**src/rtl/fmt_packer.sv**
```systemverilog
// fmt_packer: formatter stage that buffers arbitrated words in a FIFO,
// groups them into single-channel packets of length L and emits them framed.
//
// Ports:
//   clk, rstn              clock, asynchronous active-low reset
//   in_valid/in_chid/in_data/in_ready
//                          upstream word handshake
//   cfg_length             configured packet length (0 -> 1, >DEPTH -> DEPTH)
//   fmt_req/fmt_chid/fmt_length
//                          packet request, channel and effective length
//   fmt_data/fmt_start/fmt_end
//                          packet words with start/end framing
//   fmt_grant              downstream grant, honoured only while requesting
//   fifo_level             current FIFO occupancy (0..DEPTH)

module fmt_packer #(
    parameter int DEPTH = 32,
    parameter int DW    = 32
) (
    input  logic                     clk,
    input  logic                     rstn,
    input  logic                     in_valid,
    input  logic [1:0]               in_chid,
    input  logic [DW-1:0]            in_data,
    output logic                     in_ready,
    input  logic [5:0]               cfg_length,
    output logic                     fmt_req,
    output logic [1:0]               fmt_chid,
    output logic [5:0]               fmt_length,
    output logic [DW-1:0]            fmt_data,
    output logic                     fmt_start,
    output logic                     fmt_end,
    input  logic                     fmt_grant,
    output logic [$clog2(DEPTH):0]   fifo_level
);

    localparam int AW = $clog2(DEPTH);
    localparam int LW = AW + 1;

    typedef enum logic [1:0] {
        IDLE = 2'd0,
        REQ  = 2'd1,
        SEND = 2'd2
    } state_t;

    state_t state, state_d;

    logic [DW+1:0]  mem [DEPTH];
    logic [AW-1:0]  wr_ptr, rd_ptr;
    logic [LW-1:0]  level;
    logic [LW-1:0]  len;
    logic [LW-1:0]  grp_cnt;
    logic [1:0]     grp_chid;
    logic [LW-1:0]  snd_cnt;

    logic           full;
    logic           wr;
    logic           pop;
    logic [1:0]     head_chid;
    logic [DW-1:0]  head_data;

    logic           req_d;
    logic [1:0]     chid_d;
    logic [5:0]     length_d;
    logic [DW-1:0]  data_d;
    logic           start_d;
    logic           end_d;
    logic [LW-1:0]  snd_d;

    // Effective packet length, clamped to 1..DEPTH
    always_comb begin
        if (cfg_length == 6'd0)
            len = LW'(1);
        else if (32'(cfg_length) > DEPTH)
            len = LW'(DEPTH);
        else
            len = LW'(cfg_length);
    end

    assign full       = (level == LW'(DEPTH));
    assign fifo_level = level;
    assign head_chid  = mem[rd_ptr][DW+1:DW];
    assign head_data  = mem[rd_ptr][DW-1:0];

    // A different channel waits until the open group is complete
    assign in_ready = !full &&
                      ((grp_cnt == '0) || (in_chid == grp_chid));
    assign wr       = in_valid && in_ready;

    // Pop on grant and on every SEND cycle except the one showing the end word
    assign pop = ((state == REQ) && fmt_grant) ||
                 ((state == SEND) && (snd_cnt != len));

    always_ff @(posedge clk) begin
        if (wr)
            mem[wr_ptr] <= {in_chid, in_data};
    end

    always_ff @(posedge clk or negedge rstn) begin
        if (!rstn) begin
            wr_ptr   <= '0;
            rd_ptr   <= '0;
            level    <= '0;
            grp_cnt  <= '0;
            grp_chid <= '0;
        end else begin
            if (wr) begin
                wr_ptr <= wr_ptr + AW'(1);
                if (grp_cnt == '0)
                    grp_chid <= in_chid;
                grp_cnt <= (grp_cnt == len - LW'(1)) ?
                           '0 : grp_cnt + LW'(1);
            end
            if (pop)
                rd_ptr <= rd_ptr + AW'(1);
            unique case ({wr, pop})
                2'b10:   level <= level + LW'(1);
                2'b01:   level <= level - LW'(1);
                default: level <= level;
            endcase
        end
    end

    // State register
    always_ff @(posedge clk or negedge rstn) begin
        if (!rstn)
            state <= IDLE;
        else
            state <= state_d;
    end

    // Next-state logic
    always_comb begin
        state_d = state;
        unique case (state)
            IDLE: if (level >= len) state_d = REQ;
            REQ:  if (fmt_grant) state_d = SEND;
            SEND: if (snd_cnt == len) state_d = IDLE;
            default: state_d = IDLE;
        endcase
    end

    // Output logic (next values of the registered fmt_* outputs)
    always_comb begin
        req_d    = fmt_req;
        chid_d   = fmt_chid;
        length_d = fmt_length;
        data_d   = fmt_data;
        start_d  = fmt_start;
        end_d    = fmt_end;
        snd_d    = snd_cnt;
        unique case (state)
            IDLE: begin
                req_d    = 1'b0;
                chid_d   = '0;
                length_d = '0;
                data_d   = '0;
                start_d  = 1'b0;
                end_d    = 1'b0;
                snd_d    = '0;
                if (level >= len) begin
                    req_d    = 1'b1;
                    chid_d   = head_chid;
                    length_d = 6'(len);
                end
            end
            REQ: begin
                if (fmt_grant) begin
                    req_d   = 1'b0;
                    data_d  = head_data;
                    start_d = 1'b1;
                    end_d   = (len == LW'(1));
                    snd_d   = LW'(1);
                end
            end
            SEND: begin
                if (snd_cnt == len) begin
                    req_d    = 1'b0;
                    chid_d   = '0;
                    length_d = '0;
                    data_d   = '0;
                    start_d  = 1'b0;
                    end_d    = 1'b0;
                    snd_d    = '0;
                end else begin
                    data_d  = head_data;
                    start_d = 1'b0;
                    end_d   = ((snd_cnt + LW'(1)) == len);
                    snd_d   = snd_cnt + LW'(1);
                end
            end
            default: begin
                req_d    = 1'b0;
                chid_d   = '0;
                length_d = '0;
                data_d   = '0;
                start_d  = 1'b0;
                end_d    = 1'b0;
                snd_d    = '0;
            end
        endcase
    end

    always_ff @(posedge clk or negedge rstn) begin
        if (!rstn) begin
            fmt_req    <= 1'b0;
            fmt_chid   <= '0;
            fmt_length <= '0;
            fmt_data   <= '0;
            fmt_start  <= 1'b0;
            fmt_end    <= 1'b0;
            snd_cnt    <= '0;
        end else begin
            fmt_req    <= req_d;
            fmt_chid   <= chid_d;
            fmt_length <= length_d;
            fmt_data   <= data_d;
            fmt_start  <= start_d;
            fmt_end    <= end_d;
            snd_cnt    <= snd_d;
        end
    end

endmodule

```
**config.mk**
```make
export PLATFORM = asap7
export DESIGN_NAME = fmt_packer
export DESIGN_NICKNAME = d
export VERILOG_FILES = /design/src/rtl/fmt_packer.sv
export SDC_FILE = /design/constraint.sdc
export NUM_CORES = 1
export LEC_CHECK = 0
export BUFFER_PORTS_ARGS = -buffer_cell BUFx2_ASAP7_75t_R
export CORE_MARGIN = 1
export CORE_UTILIZATION = 55
export CORNER = BC
export DETAILED_ROUTE_END_ITERATION = 10
export GPL_ROUTABILITY_DRIVEN = 0
export GPL_TIMING_DRIVEN = 1
export PLACE_DENSITY = 0.76
export SETUP_SLACK_MARGIN = 50.0
export SYNTH_ARGS = -nofsm -noshare
export SYNTH_HDL_FRONTEND = slang
export SYNTH_SLANG_ARGS = --single-unit
```
**constraint.sdc**
```tcl
# times in ps, capacitances in fF
create_clock -name clk -period 275 [get_ports clk]
set_input_delay 27.5 -clock clk [delete_from_list [all_inputs] [get_ports clk]]
set_output_delay 27.5 -clock clk [all_outputs]
set_load 5 [all_outputs]
```
; Word-level counts from Yosys, hierarchy flattened
; Memory sizes are Yosys's and may differ from the RTL's.
; Cells that the tools add are included.
[word_totals]
ff_bits = 75
ramBits = 1088
in_bits = 44
output_inout_bits = 50
wordCells = 83
memories = 1
[mem_list]
columns = name, depth, width, read_ports, rd_clocked_by_memory_dff, wr, line_no
row1 = mem, 32, 34, 1, 0, 1, 48  ; logic [DW+1:0] mem [DEPTH];
[classes]
addsub = 7
magnitude_cmp = 2
n_eq_ne = 14
muxes = 30
bitwise_logic = 1
reduce_logical = 15
[ops]
columns = operator, count
row1 = $mux W32, 2
row2 = $pmux W32 S2, 1
row3 = $mux W6, 7
row4 = $pmux W6 S2, 2
row5 = $add A6 B1 Y6 const B, 3
row6 = $eq A6 B6 Y1, 3
row7 = $pmux W6 S3, 1
row8 = $logic_not A6 Y1, 2
row9 = $pmux W2 S3, 2
row10 = $sub A6 B1 Y6 const B, 2
row11 = $add A5 B1 Y5 const B, 2
row12 = $mux W1, 9
row13 = $mux W2, 4
row14 = $eq A6 B1 Y1 const B, 1
row15 = $eq A6 B6 Y1 const B, 1
row16 = $ge A6 B6 Y1, 1
row17 = $gt A6 B6 Y1 const B, 1
row18 = $ne A6 B6 Y1, 1
row19 = $reduce_and A2 Y1, 3
row20 = $eq A2 B1 Y1 const B, 2
row21 = $eq A2 B2 Y1 const B, 2
row22 = $logic_and A1 B1 Y1, 4
row23 = $ne A2 B2 Y1 const B, 2
row24 = $pmux W1 S3, 1
row25 = other kinds (9), 10

; Logic depth before layout (Yosys ltp)
; Gate-level depths: netlist of the first run.
[logic_depth]
ltp_word = 8
ltp_mapped = 11
ltp_nobuf = 10

; Worst setup path after synthesis of the first run
; No wires, ideal clock.
[synth_timing]
path_type = register to register
startpoint = reg snd_cnt[1]
endpoint = reg level[4] (netlist: fifo_level[4])
setup_ps = 14.7
arrival_ps = 266.5
required_time_ps = 260.3
setup_slack_ps = -6.2
path_stages_with_launch = 12
path_buffers = 1
period_less_slack_ps = 281.2
path_cell_list = DFFASRHQNx1 > BUFx3 > XNOR2x1 > OR4x1 > OA211x2 > OA31x2 > OA21x2 > FAx1 > OR3x1 > NOR2x1 > AO32x1 > XNOR2x2
[synth_between]
elab_chain_cells = 5
word_cells_on_any_way = 7
cone_classes = 3 x eq/ne / 1 x mux / 3 x reduce/logical
[synth_rtl]
columns = item, line_no
row1 = start: declaration, 54  ; logic [LW-1:0] snd_cnt;
row2 = start signal: assignment, 220  ; snd_cnt <= snd_d;
row3 = $ne A6 B6 Y1 *, 92  ; ((state == SEND) && (snd_cnt != len));
row4 = $logic_and A1 B1 Y1 *, 92
row5 = $logic_or A1 B1 Y1 *, 91  ; assign pop = ((state == REQ) && fmt_grant) ||
row6 = $eq A2 B1 Y1 or $eq A2 B2 Y1 (tied branches), 116  ; unique case ({wr, pop})
row7 = $pmux W6 S2 or $reduce_bool A2 Y1 (tied branches), -
row8 = end signal: assignment, 117  ; 2'b10: level <= level + LW'(1);
row9 = end signal: assignment, 118  ; 2'b01: level <= level - LW'(1);
row10 = end signal: assignment, 119  ; default: level <= level;
row11 = end: declaration, 50  ; logic [LW-1:0] level;
; Every way passes the cells marked *; elsewhere a longest branch is shown, timed or not.
; A chain may end at the register's enable or synchronous reset.

; Worst setup path in the final report of the first run
[layout_timing]
startpoint = reg rd_ptr[1]
endpoint = reg fmt_data[3]
[layout_between]
elab_chain_cells = 3
word_cells_on_any_way = 4
cone_classes = 3 x mux / 1 x memory
[layout_rtl]
columns = item, line_no
row1 = start: declaration, 49  ; logic [AW-1:0] wr_ptr, rd_ptr;
row2 = start signal: assignment, 115  ; rd_ptr <= rd_ptr + AW'(1);
row3 = $mem_v2 Z32 W34 *, -
row4 = $mux W32 (on tied branches), "177, 168"
row5 = $pmux W32 S2 *, 152  ; unique case (state)
row6 = end signal: assignment, 217  ; fmt_data <= data_d;
row7 = end: declaration, 30  ; output logic [DW-1:0] fmt_data,
; Every way passes the cells marked *; elsewhere a longest branch is shown, timed or not. The select of a mux whose other input is x is not followed.

==> results of run 1 <==
## cells in the final DEF, fill, tap and decap left out, drive strengths merged, types with 2 or more instances in the layout
cell type / count
AND2: 35
AND5: 2
OA21: 560
OA211: 534
AO221: 2
NAND2: 1089
TIEHI: 75
OR5: 6
AND4: 10
OAI22: 9
INV: 608
AO22: 2
NOR2: 558
AOI21: 3
AND3: 160
DFFHQN: 1088
OR4: 14
AO21: 592
XOR2: 5
OR2: 10
MAJ: 2
DFFASRHQN: 75
AO32: 35
OR3: 337
OAI21: 22
CKINVDC: 2
BUF: 846
XNOR2: 25
NOR3: 2
## worst paths after layout
| path | to | slack (ps) | start |
|---|---|---|---|
| max | fmt_data[3] | -7 | rd_ptr[1] |
| min in group asynchronous | fmt_data[19] | 6 | rstn |
| max in group asynchronous | fmt_data[3] | 214 | rstn |
| max reg2reg | fmt_data[3] | -7 | rd_ptr[1] |
| min reg2reg | fmt_length[3] | 40 | fmt_length[3] |
| min | mem[30][17] | 5 | in_data[17] |
## layout make-up
class / count / area (um^2) / share of cell area (%)
inverter: 600 / 26.4 / 2.96
tie: 75 / 3.28 / 0.367
multi-input combinational: 4018 / 393 / 44.0
clock inverter: 10 / 1.39 / 0.155
tap: 353 / 10.3 / 1.15
sequential: 1163 / 346 / 38.7
timing repair buffer: 749 / 91.2 / 10.2
clock buffer: 97 / 22.0 / 2.47
## power groups by stage
stage          logic, mW  registers, mW  clock network [mW]
2_1_floorplan       9.97           10.5                   0
3_3_place_gp        11.3           10.6                   0
3_5_place_dp        11.4           10.7                   0
4_1_cts             12.5           10.4                4.48
5_1_grt             13.1           10.5                4.65
6_report            12.8           10.4                4.49
## what timing repair did
item | 4_1_cts | 5_1_grt
pin swaps | 50 | 55
hold buffers | 143 | 0
gates resized for setup | 216 | 193
gates cloned | 45 | 29
setup buffers | 40 | 69
setup endpoints to repair | 1148 | 1154
hold endpoints to repair | 1130 | 0
## worst register-to-register path, stage delays in order, from the launching register on
cell and delay, ps:
DFFASRHQNx1 46, BUFx6f 18, INVx6 14, BUFx6f 22, OA211x2 85, OR3x1 22
AND3x1 15, OR3x1 25, AO32x1 23
## per-layer routing
metal | vias to the layer above | GRT usage [%] | wire length, um
M2 | 32169 | 34.2 | 6950
M3 | 4222 | 29.3 | 10100
M6 | 2 | 0 | 1
M5 | 4 | 1.35 | 305
M4 | 290 | 2.24 | 3070
M1 | 21424 | - | -
M7 | - | 0 | 1
## cell families after synthesis
kind of cell               after synthesis  synth area share [%]
and+or+nand+nor                       2223                  24.4
AOI/OAI and AO/OA                     1761                  22.5
buffers and inverters                 1216                  9.41
DFF                                   1163                  43.0
xor gates and xnor gates                30                 0.610
adders and majority gates                3                0.0581
other                                    1               0.00544
## state kept, by name, summed over array words and instances (netlist names), 5 cells and up
name / count
mem: 1088
fifo_level: 6
fmt_data: 32
fmt_length: 6
rd_ptr: 5
grp_cnt: 6
snd_cnt: 6
wr_ptr: 5
==> flow_summary.toml, run 1 <==
[placed_design]
dp_worst_setup_slack_ps = -0.218
placed_cell_area_um2 = 818
hpwl_mm = 11.7
io_buffers = 93
place_inst = 6632

[yosys]
synth_top_area_share_pct = 39.5
synthArstFlopShare_pct = 6.45
post-synth-top-area-cell = "DFFHQNx1"
yosysSeqAreaShare_pct = 43.0
syn_area_per_cell_um2 = 0.126
synth_most_common_cell = "DFFHQNx1"
synthFlopType = "DFFHQNx1"
syn_area_um2 = 804
ys_top_cells_by_count = "1088 x DFFHQNx1, 1087 x NAND2x1, 599 x INVx1, 572 x AO21x1, 560 x OA21x2"
netlist_top_cells_area = "DFFHQNx1 39%, NAND2x1 12%, OA211x2 7.8%"
synthCells = 6397
synth.distinct_cells = 42
ys_ff_latch = 1163
ys_warn_count = 1

[job]
max-cap-violations = 0

[die]
boundaryPins = 94
die_area_um2 = 1620
fp-row-count = 141
fp.dieH_um = 40.2
core-area_um2 = 1450
dieWidth_um = 40.2
start_util_pct = 55.3

[clock_network]
cts_buffer_depth = 3
cts_tree = "built"
htreeDepth = 2
clkTransAtPathRegs_ps = 17
clk_latency_ps = 89
cts_root_buf = "BUFx8"
cts_buffers = 57
clkSinkCount = 1163

[pwr]
switching_share_pct = 33.9
switchingPower_mw = 9.39
seq_power_share_pct = 37.7
power_mw = 27.7
leakagePower_nw = 647
power_frac_clock_pct = 16.2
ir_drop_mv = 15.2
internal_power_mw = 18.3
combPwrFrac_pct = 46.1
powerDensity_nw_per_um2 = 31000

[final_layout]
diodes = 0
nNetsFinal = 6709
area.growth.synth_to_final_pct = 11.1
instances_no_fill = 7065
stdcell_area_um2 = 893
layout-drive-gt1-share_pct = 33.5
post-route-util_pct = 61.5
n_fill_cell = 7127

[run_status]
violations = "setup timing"
status = "complete, but fails checks"

[sta]
finalHoldViolCount = 0
post-route-min-period_ps = 282
max_freq_mhz = 3550
whs_ps = 4.88
worstMarginPinSlew_ps = 148
rsz0062_at_grt = "true"
layout_setup_ws_ps = -6.78
slew_viol_final = 0
finalSetupTns_ps = -121
slew_headroom_pct = 53.6
finClkSkew_ps = 11.7
finalSetupViolCount = 46
finalCritPeriodShare_pct = 102

[critical_path]
reg2reg_depth = 8
path_cells = "BUFx6f, INVx6, BUFx6f, OA211x2, OR3x1, AND3x1, OR3x1, AO32x1"
critPathSlowestCell = "OA211x2"
cp-start-kind = "flop"
worstSetupEndpointType = "flop"
cp_max_fo = 46
path_delay_family = "compound AO/OA/AOI/OAI gates"
crit_type = "reg2reg"
worstPathArrival_ps = 358
required_ps = 351
timing.critical_path.buf_inv = 3
crit_cells = 8
cp_slowest_stage_delay_ps = 54

[global_routing]
grt_max_degree = 80
grt_pass1_wl_mm = 28.3
grt_pass1_vias = 49072
grt_overflow = 0
track_usage_pct = 13.8

[route]
ant_nets = 0
drtPass1Iterations = 5
finalWirelength_mm = 20.4
drt_iter0_markers = 1454
post_drt_wl_per_cell_um = 2.89
drc = 0
vias = 58111
via_per_inst = 8.23

[hold_path]
hold_class = "in2reg"
holdPathStages = 3
Note: power is estimated with default switching activity, not from simulation.
==> run 2: changes to the inputs <==
==> constraint.sdc (replaced) <==
# times in ps, capacitances in fF
create_clock -name clk -period 240 [get_ports clk]
set_input_delay 24 -clock clk [delete_from_list [all_inputs] [get_ports clk]]
set_output_delay 24 -clock clk [all_outputs]
set_load 5 [all_outputs]
==> run 2 against run 1 <==
  * The flow still finishes with violations (setup timing)
  * Sequential power increased by 15%
  * Clock skew increased by 0.76 ps
  * Core utilization up 2.4 points
  * Non-clock buffer count is 176 higher
  * Via count up 2.0%
  * Combinational power increased by 20%
  * Register-to-register slack worse by 30 ps
  * First-iteration DRC count increased by 1.0%
  * Flip-flop and latch count unchanged
  * Final cell count grew 2.5%
  * Total power rose by 18%
  * Largest cell class unchanged
  * Largest power group unchanged
==> flow_summary.toml, run 2 (synthesis results as in run 1) <==
[hold_path]
hold_class = "in2reg"
hold_start = "in_data[0]"

[pwr]
power_frac_clock_pct = 16.5
internal_power_mw = 21.8
ir_drop_mv = 22.1
seq_power_share_pct = 36.5
switching_share_pct = 33.5
leakagePower_nw = 691
power_mw = 32.7
switchingPower_mw = 11.0
powerDensity_nw_per_um2 = 35300
combPwrFrac_pct = 47.0

[global_routing]
track_usage_pct = 14.2
grt_pass1_vias = 50452
grt_max_degree = 62
grt_pass1_wl_mm = 29.1
grt_overflow = 0

[clock_network]
clk_latency_ps = 89
cts_root_buf = "BUFx8"
htreeDepth = 2
clkTransAtPathRegs_ps = 15
clkSinkCount = 1163
cts_buffers = 57
cts_tree = "built"
cts_buffer_depth = 3

[critical_path]
required_ps = 318
startpoint = "grp_chid[1]"
critPathSlowestCell = "DFFASRHQNx1"
cp-start-kind = "flop"
worstReg2RegStart = "grp_chid[1]"
crit_type = "reg2reg"
path_cells = "XOR2x2, AO32x2, AND3x4, BUFx6f, BUFx12f, BUFx3, AND3x2, BUFx6f, BUFx12f, NOR2x1, AO21x1"
worstPathArrival_ps = 355
cp_max_fo = 9
cp_slowest_stage_delay_ps = 45
worstSetupEndpointType = "flop"

[die]
boundaryPins = 94
fp-row-count = 141
core-area_um2 = 1450
fp.dieH_um = 40.2
die_area_um2 = 1620
dieWidth_um = 40.2
start_util_pct = 55.3

[final_layout]
final_cell_mix = "1088 x DFFHQNx1, 894 x NAND2x1, 596 x INVx1"
instances_no_fill = 7242
layout_commonest_cell = "DFFHQNx1"
n_fill_cell = 6645
diodes = 0
layout-drive-gt1-share_pct = 36.1
largest_reg_flops = 1088
reg.largest.list = "mem (1088), fmt_data (32)"
nNetsFinal = 6886
area.growth.synth_to_final_pct = 15.5
stdcell_area_um2 = 928
top_register = "mem"

[placed_design]
io_buffers = 93
place_inst = 6766
placed_cell_area_um2 = 834
hpwl_mm = 11.7

[route]
post_drt_wl_per_cell_um = 2.81
wl_m2_mm = 6.92
routed-wl-m4_mm = 3.14
ant_nets = 0
drc = 0
top_layer = "M7"
via_per_inst = 8.19
drtPass1Iterations = 4
vias = 59280
drt_iter0_markers = 1469
finalWirelength_mm = 20.4
wl_m3_mm = 9.88

[sta]
slew_viol_final = 0
finalCritPeriodShare_pct = 115
finClkSkew_ps = 12.5
max_freq_mhz = 3620
whs_ps = 2.41
layout_setup_ws_ps = -36.5
rsz0062_at_grt = "true"
worstMarginPinSlew_ps = 139
finalHoldViolCount = 0
finalSetupViolCount = 1133
slew_headroom_pct = 56.6
post-route-min-period_ps = 277

[run_status]
status = "complete, but fails checks"
violations = "setup timing"

[job]
max-cap-violations = 0
run 2: changes by cell type in the layout (fill, tap and decap cells not counted), sizes merged:
cell,change
BUF,+168
INV,+9
AND3,+1
CKINVDC,-1
run 2: what timing repair did:
item                       4_1_cts  5_1_grt
pin swaps                      108       19
resized for setup              412      202
setup endpoints to repair     1211     1211
setup buffers                   72       37
hold endpoints to repair      1180        0
hold buffers                   154        0
cloned                          80       26
run 2: worst max-delay path, delay by kind of cell (launching register included):
kind | cells | cell delay (ps)
AOI/OAI and AO/OA | 2 | 44
DFF | 1 | 45
and+or+nand+nor | 3 | 58
xor gates and xnor gates | 1 | 27
buffers and inverters | 5 | 79
run 2: power groups by stage:
stage	Clock, mW	Sequential, mW	Combinational, mW
floorplan	0	12.1	11.4
global placement	0	12.2	13.4
detailed placement	0	12.2	13.5
CTS	5.38	11.9	15.1
global route	5.57	12.0	15.8
finish	5.40	12.0	15.4
run 2: worst paths after layout:
| check | endpoint | slack (ps) | cells past startpoint |
|---|---|---|---|
| setup / recovery | mem[18][22] | -37 | 11 |
| hold / removal | mem[11][0] | 2 | 3 |
| setup reg to reg | mem[18][22] | -37 | 11 |
| hold reg to reg | fmt_length[0] | 39 | 1 |
| max in group asynchronous | fmt_data[24] | 141 | 8 |
| min in group asynchronous | fmt_data[3] | 18 | 7 |
run 2: routing by layer:
| layer | track usage [%] | up-vias |
|---|---|---|
| M7 | 0 | - |
| M6 | 0 | 4 |
| M5 | 1.74 | 26 |
| M4 | 2.62 | 341 |
| M3 | 29.3 | 4701 |
| M2 | 35.3 | 32430 |
| M1 | - | 21778 |
run 2: through the flow:
step	utilization, %	TNS (ps)	worst slack, ps
after detailed placement	57.4	-10944	-29.3
after CTS	62.6	-13208	-27.6
final	63.8	-22278	-36.5
after global routing	63.8	-23821	-39.0
after global placement	57.4	-8216	-27.4
after floorplan	-	-1201	-39.8
run 2: area by class of cell:
| type | count | area, um^2 | share of cell area (%) |
|---|---|---|---|
| Clock inverter | 18 | 1.82 | 0.196 |
| Tie cell | 75 | 3.28 | 0.354 |
| Tap cell | 353 | 10.3 | 1.11 |
| Sequential cell | 1163 | 346 | 37.3 |
| Clock buffer | 89 | 23.1 | 2.49 |
| Multi-Input combinational cell | 4019 | 397 | 42.8 |
| Inverter | 600 | 26.4 | 2.85 |
| Timing Repair Buffer | 925 | 120 | 12.9 |
